`config.mk`:
```
export PLATFORM = ihp-sg13g2
export DESIGN_NAME = fetch_stage
export DESIGN_NICKNAME = d
export VERILOG_FILES = /design/src/rtl/fetch_stage.sv
export SDC_FILE = /design/constraint.sdc
export NUM_CORES = 1
export LEC_CHECK = 0
export BUFFER_PORTS_ARGS = -buffer_cell sg13g2_buf_1
export CORE_ASPECT_RATIO = 1.4
export CORE_UTILIZATION = 48
export DETAILED_ROUTE_END_ITERATION = 8
export GPL_TIMING_DRIVEN = 1
export PLACE_DENSITY = 0.8
export SETUP_SLACK_MARGIN = 0.2
export SLEW_MARGIN = 20
export SYNTH_ARGS = -nofsm -noshare
export SYNTH_HDL_FRONTEND = slang
export SYNTH_SLANG_ARGS = --single-unit
```
`constraint.sdc`:
```
create_clock -name CLK -period 1.7 [get_ports CLK]
set_clock_uncertainty 0.15 [all_clocks]
set_input_delay 0.34 -clock CLK [delete_from_list [all_inputs] [get_ports CLK]]
set_output_delay 0.34 -clock CLK [all_outputs]
set_load 0.03 [all_outputs]
```
`src/rtl/fetch_stage.sv`:
```
// fetch_stage: instruction-fetch stage sitting between the PC and decode.
// Issues instruction reads at the current PC, writes returned words into the
// IF/ID register, parks one word in a skid buffer while decode stalls,
// squashes everything on flush and freezes permanently after a halt.
module fetch_stage #(
  parameter int CNT_W = 32
) (
  input  logic             CLK,
  input  logic             nRST,
  input  logic [31:0]      imem_addr,
  input  logic [31:0]      rtn_addr,
  output logic             pc_advance,
  output logic             iREN,
  output logic [31:0]      iaddr,
  input  logic             ihit,
  input  logic [31:0]      iload,
  input  logic             stall,
  input  logic             flush,
  input  logic             halt,
  output logic             ifid_valid,
  output logic [31:0]      ifid_instr,
  output logic [31:0]      ifid_pc,
  output logic [31:0]      ifid_npc,
  output logic [CNT_W-1:0] fetch_count
);

  typedef enum logic [1:0] {
    FETCH  = 2'd0,
    HOLD   = 2'd1,
    HALTED = 2'd2
  } state_t;

  localparam logic [CNT_W-1:0] CNT_ONE = {{(CNT_W-1){1'b0}}, 1'b1};

  state_t           state_reg;
  logic             ifid_valid_reg;
  logic [31:0]      ifid_instr_reg;
  logic [31:0]      ifid_pc_reg;
  logic [31:0]      ifid_npc_reg;
  logic [CNT_W-1:0] fetch_count_reg;
  logic [31:0]      skid_instr_reg;
  logic [31:0]      skid_pc_reg;
  logic [31:0]      skid_npc_reg;

  // A read is only outstanding in FETCH; the PC moves exactly when the
  // returned word is taken (into IF/ID or the skid). A flush drops the word
  // and leaves PC control free to redirect.
  assign iREN       = (state_reg == FETCH);
  assign iaddr      = imem_addr;
  assign pc_advance = (state_reg == FETCH) && ihit && !flush;

  assign ifid_valid  = ifid_valid_reg;
  assign ifid_instr  = ifid_instr_reg;
  assign ifid_pc     = ifid_pc_reg;
  assign ifid_npc    = ifid_npc_reg;
  assign fetch_count = fetch_count_reg;

  // State machine, IF/ID register, skid buffer and delivered-instruction counter.
  always_ff @(posedge CLK or negedge nRST) begin
    if (!nRST) begin
      state_reg       <= FETCH;
      ifid_valid_reg  <= 1'b0;
      ifid_instr_reg  <= '0;
      ifid_pc_reg     <= '0;
      ifid_npc_reg    <= '0;
      fetch_count_reg <= '0;
      skid_instr_reg  <= '0;
      skid_pc_reg     <= '0;
      skid_npc_reg    <= '0;
    end else if (state_reg == HALTED) begin
      // Halted is terminal: nothing but reset leaves it, flush included.
      state_reg <= HALTED;
    end else if (flush) begin
      // Wrong-path squash; the IF/ID payload fields are left stale on purpose.
      ifid_valid_reg <= 1'b0;
      skid_instr_reg <= '0;
      skid_pc_reg    <= '0;
      skid_npc_reg   <= '0;
      state_reg      <= FETCH;
    end else begin
      case (state_reg)
        FETCH: begin
          if (ihit) begin
            if (!ifid_valid_reg || !stall) begin
              // An empty IF/ID is always writable, even under stall.
              ifid_valid_reg  <= 1'b1;
              ifid_instr_reg  <= iload;
              ifid_pc_reg     <= imem_addr;
              ifid_npc_reg    <= rtn_addr;
              fetch_count_reg <= fetch_count_reg + CNT_ONE;
            end else begin
              skid_instr_reg <= iload;
              skid_pc_reg    <= imem_addr;
              skid_npc_reg   <= rtn_addr;
              state_reg      <= HOLD;
            end
          end else if (!stall) begin
            // Decode consumed the entry and nothing arrived: insert a bubble.
            ifid_valid_reg <= 1'b0;
          end
        end
        HOLD: begin
          if (!stall) begin
            ifid_valid_reg  <= 1'b1;
            ifid_instr_reg  <= skid_instr_reg;
            ifid_pc_reg     <= skid_pc_reg;
            ifid_npc_reg    <= skid_npc_reg;
            fetch_count_reg <= fetch_count_reg + CNT_ONE;
            state_reg       <= FETCH;
          end
        end
        default: begin
          state_reg <= FETCH;
        end
      endcase
      // The halt takes effect after this cycle's normal work is done.
      if (halt) begin
        state_reg <= HALTED;
      end
    end
  end

endmodule

```
==> flow_summary.yaml, run 1 <==
drt:
  vias_per_cell: 5.953
  ant_nets: 0
  num_vias: 8317
  routed_wl_mm: 37.20
  drt_pass1_iterations: 5
  wl_per_cell_um: 26.63
  drc: 0
  drt_iter0_markers: 507
power_and_ir_drop:
  p_per_area_nw_per_um2: 562.1
  finalPower_mw: 12.63
  vdd_drop_max_mv: 7.973
  p_leak_nw: 1061
yosys:
  yosys-top-cells-area: "dfrbpq_1, a22oi_1, o21ai_1"
  syn_nets: 1114
  ys_ff_latch: 227
  synth_top_cell_by_area: "dfrbpq_1"
  syn_avg_cell_area_um2: 17.74
  ys_seq_area_share_pct: 61.94
  synth_cells: 1012
  yosysUniqueCellTypes: 26
  ys.flop_type: "dfrbpq_1"
  synth.cell_area_um2: 17960
  synth_top_cell_area_share_pct: 61.94
  yosysWarnings: 1
global_routing:
  grt_busiest_layer: "Metal2"
  grt_pass1_vias: 8425
  grt-ovfl-total: 0
  metal3_usage_pct: 14.04
  grt_pass1_wl_mm: 57.32
  grt_util_metal2_pct: 23.84
  antenna_found_initial: 0
  use_metal4_pct: 0.1258
  grt_max_degree: 9
  track_usage_pct: 9.256
layout:
  n_fill_cell: 1854
  layout_common_cells: "buf_1, dfrbpq_1, nand2_1"
  final_area_um2: 22480
  layout.nets: 1497
  diodes: 0
  stdcell_count: 1397
  final_common_cell: "buf_1"
  drive_gt1_share_pct: 7.373
  utilization_pct: 60.72
  area_growth_pct: 25.16
timing:
  slew_violations: 0
  final-setup-viol-count: 0
  drv_fanout: 0
  slew_headroom_pct: 90.12
  hold_viol: 0
  fin_tns_setup_ns: 0
  fin_crit_ns: 1.525
  fmax_ghz: 0.6556
  rsz0062_at_grt: "yes"
  worst_pin_slew_ns: 0.2478
  fin_crit_sh_pct: 89.72
  hold_ws_ns: 0.09238
  fin_ws_ns: 0.1747
placed_design:
  dp_hpwl_mm: 29.48
  place_inst: 1346
  port-buffer-count: 264
  dpl-instance-area_um2: 20640
  dp_slack_ns: -0.02347
  gp_congestion: 0.5762
clock_network:
  hold_buffers: 0
  cts_tree: "built"
  cts_max_path_buffers: 3
  htree_levels: 3
  root_buffer: "buf_8"
  cts_buffers: 38
  clock_sinks: 227
  clk_latency_ns: 0.28
  clk_pin_slew_worst_paths_ns: 0.03
worst_setup_path:
  crit_arrival_ns: 1.54
  worst-setup-path-type: "register to register"
  cp_slowest_cell: "dfrbpq_2"
  cp_cell_sequence: "o21ai_1 > nand4_1 > buf_1 > nor3_2 > buf_8 > buf_1 > nand3_1 > xnor2_1"
  rr_endpoint: "fetch_count[25]"
  reg2regPathDepth: 8
  path_max_fanout: 8
  startpoint_type: "register"
  max_stage_delay_ns: 0.21
  cp.required_ns: 1.71
  r2r-start: "state_reg[0]"
  end_kind: "register"
  cp_common_cell: "buf_1"
  rrSetupSlack_ns: 0.17
floorplanning:
  io_pins: 265
  std_cell_rows: 60
  die_w_um: 198.5
  initial_utilization_pct: 48.51
  die_h_um: 263.9
  fp.coreArea_um2: 37010
  taps: 0
  die_area_um2: 52370
run:
  cap_violations: 0
hold_path:
  whs_path_depth: 3
  hold-path-endpoint: "skid_npc_reg[17]"
  worstHoldStart: "rtn_addr[17]"
  hold_path_class: "primary input to register"
status:
  outcome: "finished clean"
layer usage:
layer,routed length (um),up-vias
Metal1,-,4327
Metal5,1,-
Metal3,15950,192
Metal2,20000,3796
Metal4,1243,2
Yosys cell counts, types with 5 or more instances:
library cell	instances
nor2_1	5
nand3_1	15
buf_1	99
a22oi_1	96
nand4_1	7
o21ai_1	102
a21oi_1	97
inv_1	101
nand2_1	106
xnor2_1	25
nor2b_1	98
xor2_1	7
dfrbpq_1	227
area by class of cell:
type	instances	area (um^2)	area share (%)
clock buffer	42	1709	7.605
timing repair buffer	444	3558	15.83
inverter	101	549.8	2.446
multi-input combinational	583	5532	24.61
sequential	227	11130	49.50
worst max-delay path, delay by kind of cell, from the launching register on:
| kind | cells | cell delay, ns |
|---|---|---|
| AO/OA/AOI/OAI | 1 | 0.18 |
| buffers and inverters | 3 | 0.32 |
| AND/OR/NAND/NOR | 3 | 0.44 |
| flip-flops | 1 | 0.21 |
| XOR/XNOR | 1 | 0.10 |
worst max path at each step:
stage                    startpoint              end  slack, ns  cells past startpoint
finish                 state_reg[0]  fetch_count[25]       0.17                      8
global route           state_reg[0]  fetch_count[13]       0.07                      7
CTS                 fetch_count[16]  fetch_count[27]       0.20                      6
detailed placement            flush  fetch_count[13]      -0.02                      7
global placement              flush  fetch_count[13]       0.07                      7
floorplan                ifid_valid  fetch_count[23]       0.21                      5
power breakdown:
part / internal (mW) / total (mW) / switching [mW]
clock network: 3.20 / 4.77 / 1.57
registers: 7.31 / 7.34 / 0.0300
logic: 0.178 / 0.520 / 0.342
cells by family (layout without fill, tap and decap cells):
kind of cell / Yosys count / after routing / synth area share, %
AOI/OAI and AO/OA: 296 / 296 / 15.93
and+or+nand+nor: 255 / 255 / 12.18
DFF: 227 / 227 / 61.94
buffers and inverters: 202 / 587 / 7.367
xor gates and xnor gates: 32 / 32 / 2.587
repair_timing:
action	4_1_cts	5_1_grt
resized for setup	2	14
setup buffers	3	6
cloned	0	0
endpoints found under the hold margin	0	0
pin swaps	1	8
setup endpoints to repair	11	108
Note: power is estimated with default switching activity, not from simulation.
==> run 2: changes to the inputs <==
--- a/config.mk
+++ b/config.mk
@@ -6,10 +6,10 @@
 export NUM_CORES = 1
 export LEC_CHECK = 0
 export BUFFER_PORTS_ARGS = -buffer_cell sg13g2_buf_1
-export CORE_ASPECT_RATIO = 1.4
+export CORE_ASPECT_RATIO = 0.7
+export CORE_MARGIN = 22
 export CORE_UTILIZATION = 48
 export DETAILED_ROUTE_END_ITERATION = 8
-export GPL_TIMING_DRIVEN = 1
 export PLACE_DENSITY = 0.8
 export SETUP_SLACK_MARGIN = 0.2
 export SLEW_MARGIN = 20
==> run 2 against run 1 <==
Clock-buffer cell count stayed put. Critical path depth decreased by 2. Cell count rose by 0.36%. Flip-flop and latch count unchanged. Via count shrank 1.3%. Sequential share of layout area is essentially flat. Wire length up 5.7%. Maximum frequency up 3.4%. Utilization up 0.63 points. Combinational power about the same. Register-to-register slack better by 0.05 ns. Highest routed layer unchanged.
==> flow_summary.yaml, run 2 (same netlist as run 1, synthesis figures left out) <==
floorplanning:
  die_h_um: 205.8
  io_pins: 265
  taps: 0
  initial_utilization_pct: 48.99
  die_w_um: 275.2
  std_cell_rows: 42
  fp.coreArea_um2: 36650
  die_area_um2: 56640
worst_setup_path:
  rrSetupSlack_ns: 0.22
  path_max_fanout: 6
  cp_common_cell: "nand4_1"
  startpoint_type: "register"
  reg2regPathDepth: 6
  crit_family: "simple AND/OR/NAND/NOR gates"
  cp.required_ns: 1.71
  cp.depth: 6
  r2r-start: "fetch_count[10]"
  worst-path-buf-inv: 1
  cp_slowest_cell: "nand4_1"
  cp_cell_sequence: "nand4_1 > buf_2 > nor4_1 > nand4_1 > nor2_1 > xor2_1"
  rr_endpoint: "fetch_count[29]"
  max_stage_delay_ns: 0.26
  end_kind: "register"
  crit_arrival_ns: 1.49
  worst-setup-path-type: "register to register"
layout:
  final_area_um2: 22490
  utilization_pct: 61.35
  final_common_cell: "buf_1"
  drive_gt1_share_pct: 8.345
  stdcell_count: 1402
  n_fill_cell: 1801
  diodes: 0
  area_growth_pct: 25.23
  layout.nets: 1502
  layout_common_cells: "buf_1, dfrbpq_1, nand2_1"
clock_network:
  clk_pin_slew_worst_paths_ns: 0.02
  hold_buffers: 0
  clk_latency_ns: 0.28
  clock_sinks: 227
  htree_levels: 3
  cts_max_path_buffers: 3
  cts_buffers: 38
  cts_tree: "built"
  root_buffer: "buf_8"
timing:
  final-setup-viol-count: 0
  fmax_ghz: 0.6776
  drv_fanout: 0
  fin_crit_ns: 1.476
  rsz0062_at_grt: "no"
  hold_viol: 0
  slew_headroom_pct: 90.24
  worst_pin_slew_ns: 0.2447
  slew_violations: 0
  fin_crit_sh_pct: 86.81
power_and_ir_drop:
  p_per_area_nw_per_um2: 561.5
  vdd_drop_max_mv: 10.59
  p_leak_nw: 1043
  finalPower_mw: 12.63
drt:
  num_vias: 8208
  wl_per_cell_um: 28.06
  drt_iter0_markers: 391
  routed_wl_mm: 39.33
  drc: 0
  ant_nets: 0
  vias_per_cell: 5.854
  drt_pass1_iterations: 4
placed_design:
  port-buffer-count: 264
  gp_congestion: 0.5962
  dp_hpwl_mm: 31.53
  dpl-instance-area_um2: 20530
  place_inst: 1341
global_routing:
  antenna_found_initial: 0
  grt-ovfl-total: 0
  grt_pass1_vias: 8505
  grt_pass1_wl_mm: 59.95
  track_usage_pct: 8.903
  grt_max_degree: 9
hold_path:
  hold_path_class: "primary input to register"
  whs_path_depth: 3
  worstHoldStart: "iload[14]"
  hold-path-endpoint: "skid_instr_reg[14]"
run:
  cap_violations: 0
status:
  outcome: "finished clean"
==> run 2: how the worst max path moves through the flow <==
stage,from,to
floorplan,ifid_valid,fetch_count[23]
global placement,flush,fetch_count[12]
detailed placement,flush,fetch_count[28]
CTS,state_reg[0],skid_npc_reg[20]
global route,fetch_count[14],fetch_count[29]
finish,fetch_count[10],fetch_count[29]
==> run 2: layout make-up <==
cell class / instances / area (um^2) / area share, %
clock buffer: 42 / 1709 / 7.600
inverter: 101 / 549.8 / 2.445
timing repair buffer: 449 / 3551 / 15.79
multi-input combinational: 583 / 5548 / 24.67
sequential: 227 / 11130 / 49.49
==> run 2: timing repair <==
action                                  in CTS  in global routing
resized for setup                            0                 24
pin swaps                                    5                  9
endpoints found under the setup margin      42                122
setup buffers                                9                 10
==> run 2: per-layer routing <==
layer	part of all wire, %	vias to the layer above	wire length, um	track usage [%]
Metal1	-	4334	-	-
Metal4	1.4	2	555	0.06183
Metal5	0.028	-	11	0
Metal2	53	3761	20940	21.56
Metal3	45	111	17830	14.75
==> run 2: worst reg2reg max path, delay by kind of cell (launching register included) <==
kind | cells | stage delay [ns]
simple gates | 4 | 0.72
xor+xnor | 1 | 0.12
buf+inv | 1 | 0.13
flops | 1 | 0.25
==> run 2: metrics by stage <==
step	hold WS, ns	setup TNS [ns]	setup slack, ns
after floorplan	0.1428	0	0.2109
after CTS	0.06250	0	0.2017
after global placement	0.1214	0	0.09169
final	0.08953	0	0.2243
after global routing	0.06767	0	0.1410
after detailed placement	0.1255	-0.07977	-0.03935
==> run 2: report_power, final <==
| part | switching [mW] | internal (mW) | total, mW |
|---|---|---|---|
| registers | 0.0288 | 7.31 | 7.34 |
| logic | 0.348 | 0.168 | 0.517 |
| clock network | 1.57 | 3.20 | 4.77 |
| total | 1.94 | 10.7 | 12.6 |
==> run 3: changes to the inputs <==
--- a/config.mk
+++ b/config.mk
@@ -8,9 +8,9 @@
 export BUFFER_PORTS_ARGS = -buffer_cell sg13g2_buf_1
 export CORE_ASPECT_RATIO = 0.7
 export CORE_MARGIN = 22
-export CORE_UTILIZATION = 48
+export CORE_UTILIZATION = 50
 export DETAILED_ROUTE_END_ITERATION = 8
-export PLACE_DENSITY = 0.8
+export PLACE_DENSITY = 0.83
 export SETUP_SLACK_MARGIN = 0.2
 export SLEW_MARGIN = 20
 export SYNTH_ARGS = -nofsm -noshare
==> run 3 against run 2 <==
Power grew 0.10%. Critical endpoint is now fetch_count[13]. Critical path depth grew 1. First-iteration DRC count is 10% higher. Largest cell class unchanged. Cell area about the same.
==> flow_summary.yaml, run 3 (same netlist as run 1, synthesis figures left out) <==
clock_network:
  cts_buffers: 38
  clk_latency_ns: 0.29
  cts_max_path_buffers: 3
  root_buffer: "buf_8"
  cts_tree: "built"
  clock_sinks: 227
  hold_buffers: 0
  htree_levels: 3
  clk_pin_slew_worst_paths_ns: 0.02
power_and_ir_drop:
  p_leak_nw: 942.2
  p_per_area_nw_per_um2: 561.7
  vdd_drop_max_mv: 13.15
placed_design:
  port-buffer-count: 264
  dp_hpwl_mm: 31.43
  gp_congestion: 0.5880
layout:
  drive_gt1_share_pct: 7.829
  n_fill_cell: 1687
  multi_input_area_um2: 5579
  layout.nets: 1505
  diodes: 0
  final_common_cell: "buf_1"
  area_growth_pct: 25.32
  utilization_pct: 64.23
  layout_common_cells: "buf_1, dfrbpq_1, nand2_1"
  seq_area_um2: 11130
worst_setup_path:
  cp.depth: 7
  rr_endpoint: "fetch_count[13]"
  end_kind: "register"
  cp_cell_sequence: "o21ai_1 > nand4_1 > buf_2 > nor3_2 > buf_8 > nand4_1 > xnor2_1"
  rrSetupSlack_ns: 0.23
  cp_slowest_cell: "dfrbpq_2"
  startpoint_type: "register"
  crit_arrival_ns: 1.47
  crit_family: "simple AND/OR/NAND/NOR gates"
  r2r-start: "state_reg[0]"
  reg2regPathDepth: 7
  cp_common_cell: "nand4_1"
  worst-setup-path-type: "register to register"
  path_max_fanout: 7
  cp.required_ns: 1.70
  crit_path_end: "fetch_count[13]"
  worst-path-buf-inv: 2
  crit_start: "state_reg[0]"
  max_stage_delay_ns: 0.21
drt:
  wl_per_cell_um: 28.24
  drc: 0
  metal2Wirelength_mm: 21.17
  ant_nets: 0
  route.metal4.wl_um: 629
  num_vias: 8222
  wl_metal3_mm: 17.88
  drt_iter0_markers: 432
  routed_wl_mm: 39.68
  drt_pass1_iterations: 5
  vias_per_cell: 5.852
global_routing:
  grt-ovfl-total: 0
  grt_max_degree: 9
  track_usage_pct: 9.183
  grt_pass1_vias: 8400
  grt_pass1_wl_mm: 59.68
  antenna_found_initial: 0
timing:
  fin_crit_sh_pct: 86.38
  fin_tns_setup_ns: 0
  slew_headroom_pct: 89.32
  slew_violations: 0
  final-setup-viol-count: 0
  worst_pin_slew_ns: 0.2679
  fmax_ghz: 0.6810
  hold_viol: 0
  fin_crit_ns: 1.469
  drv_fanout: 0
  rsz0062_at_grt: "yes"
floorplanning:
  fp.coreArea_um2: 35040
  die_h_um: 202.6
  die_w_um: 270.5
  std_cell_rows: 41
  io_pins: 265
  taps: 0
  die_area_um2: 54790
  initial_utilization_pct: 51.25
hold_path:
  hold_path_class: "primary input to register"
run:
  cap_violations: 0
status:
  outcome: "finished clean"
## run 3: cell types whose count changed in the layout (fill, tap and decap cells not counted), moves of 2 or more
cell / change
buf_1: +14
buf_2: -5
buf_4: -8
buf_8: +2
nor2b_1: -2
nor2b_2: +2
## run 3: per-layer routing
| layer | global-route usage (%) | up-vias | part of all wire, % |
|---|---|---|---|
| Metal1 | - | 4329 | - |
| Metal3 | 15.11 | 138 | 45 |
| Metal5 | 0 | - | 0 |
| Metal4 | 0 | 0 | 1.6 |
| Metal2 | 22.34 | 3755 | 53 |
## run 3: power by group
| part | internal (mW) | switching [mW] | total, mW |
|---|---|---|---|
| Combinational | 0.171 | 0.349 | 0.520 |
| Clock | 3.20 | 1.58 | 4.78 |
| Sequential | 7.31 | 0.0291 | 7.34 |
## run 3: layout make-up
class	count	area share, %
Timing Repair Buffer	452	15.72
Sequential cell	227	49.45
Inverter	101	2.443
Multi-Input combinational cell	583	24.79
Clock buffer	42	7.595
## run 3: repair_timing
action,CTS,global route
setup buffers,2,14
hold endpoints to repair,0,0
setup endpoints to repair,8,155
resized for setup,5,17
pin swaps,2,13
## run 3: tightest hold or removal path, stage by stage
cell and delay (ns):
buf_1 0.06, a22oi_1 0.06, inv_1 0.03
## run 3: per-stage QoR
| step | hold WS, ns | total power [mW] | std cells | instance area, um^2 | setup slack [ns] |
|---|---|---|---|---|---|
| after global placement | 0.1194 | 7.909 | 1346 | 20550 | 0.1296 |
| final | 0.08977 | 12.64 | 1405 | 22500 | 0.2315 |
| after floorplan | 0.1428 | 7.646 | 1012 | 17960 | 0.2109 |
| after detailed placement | 0.1231 | 7.921 | 1347 | 20560 | 0.06739 |
| after CTS | 0.06391 | 12.69 | 1391 | 22300 | 0.1883 |
| after global routing | 0.06364 | 12.93 | 1405 | 22500 | 0.1634 |
## run 3: how the worst min path moves through the flow
stage,from,to,depth (start not counted)
after floorplan,skid_instr_reg[0],skid_instr_reg[0],2
after global placement,ifid_npc[9],ifid_npc[9],2
after detailed placement,fetch_count[31],fetch_count[31],1
after CTS,rtn_addr[30],skid_npc_reg[30],3
after global routing,iload[9],skid_instr_reg[9],3
final,iload[13],skid_instr_reg[13],3
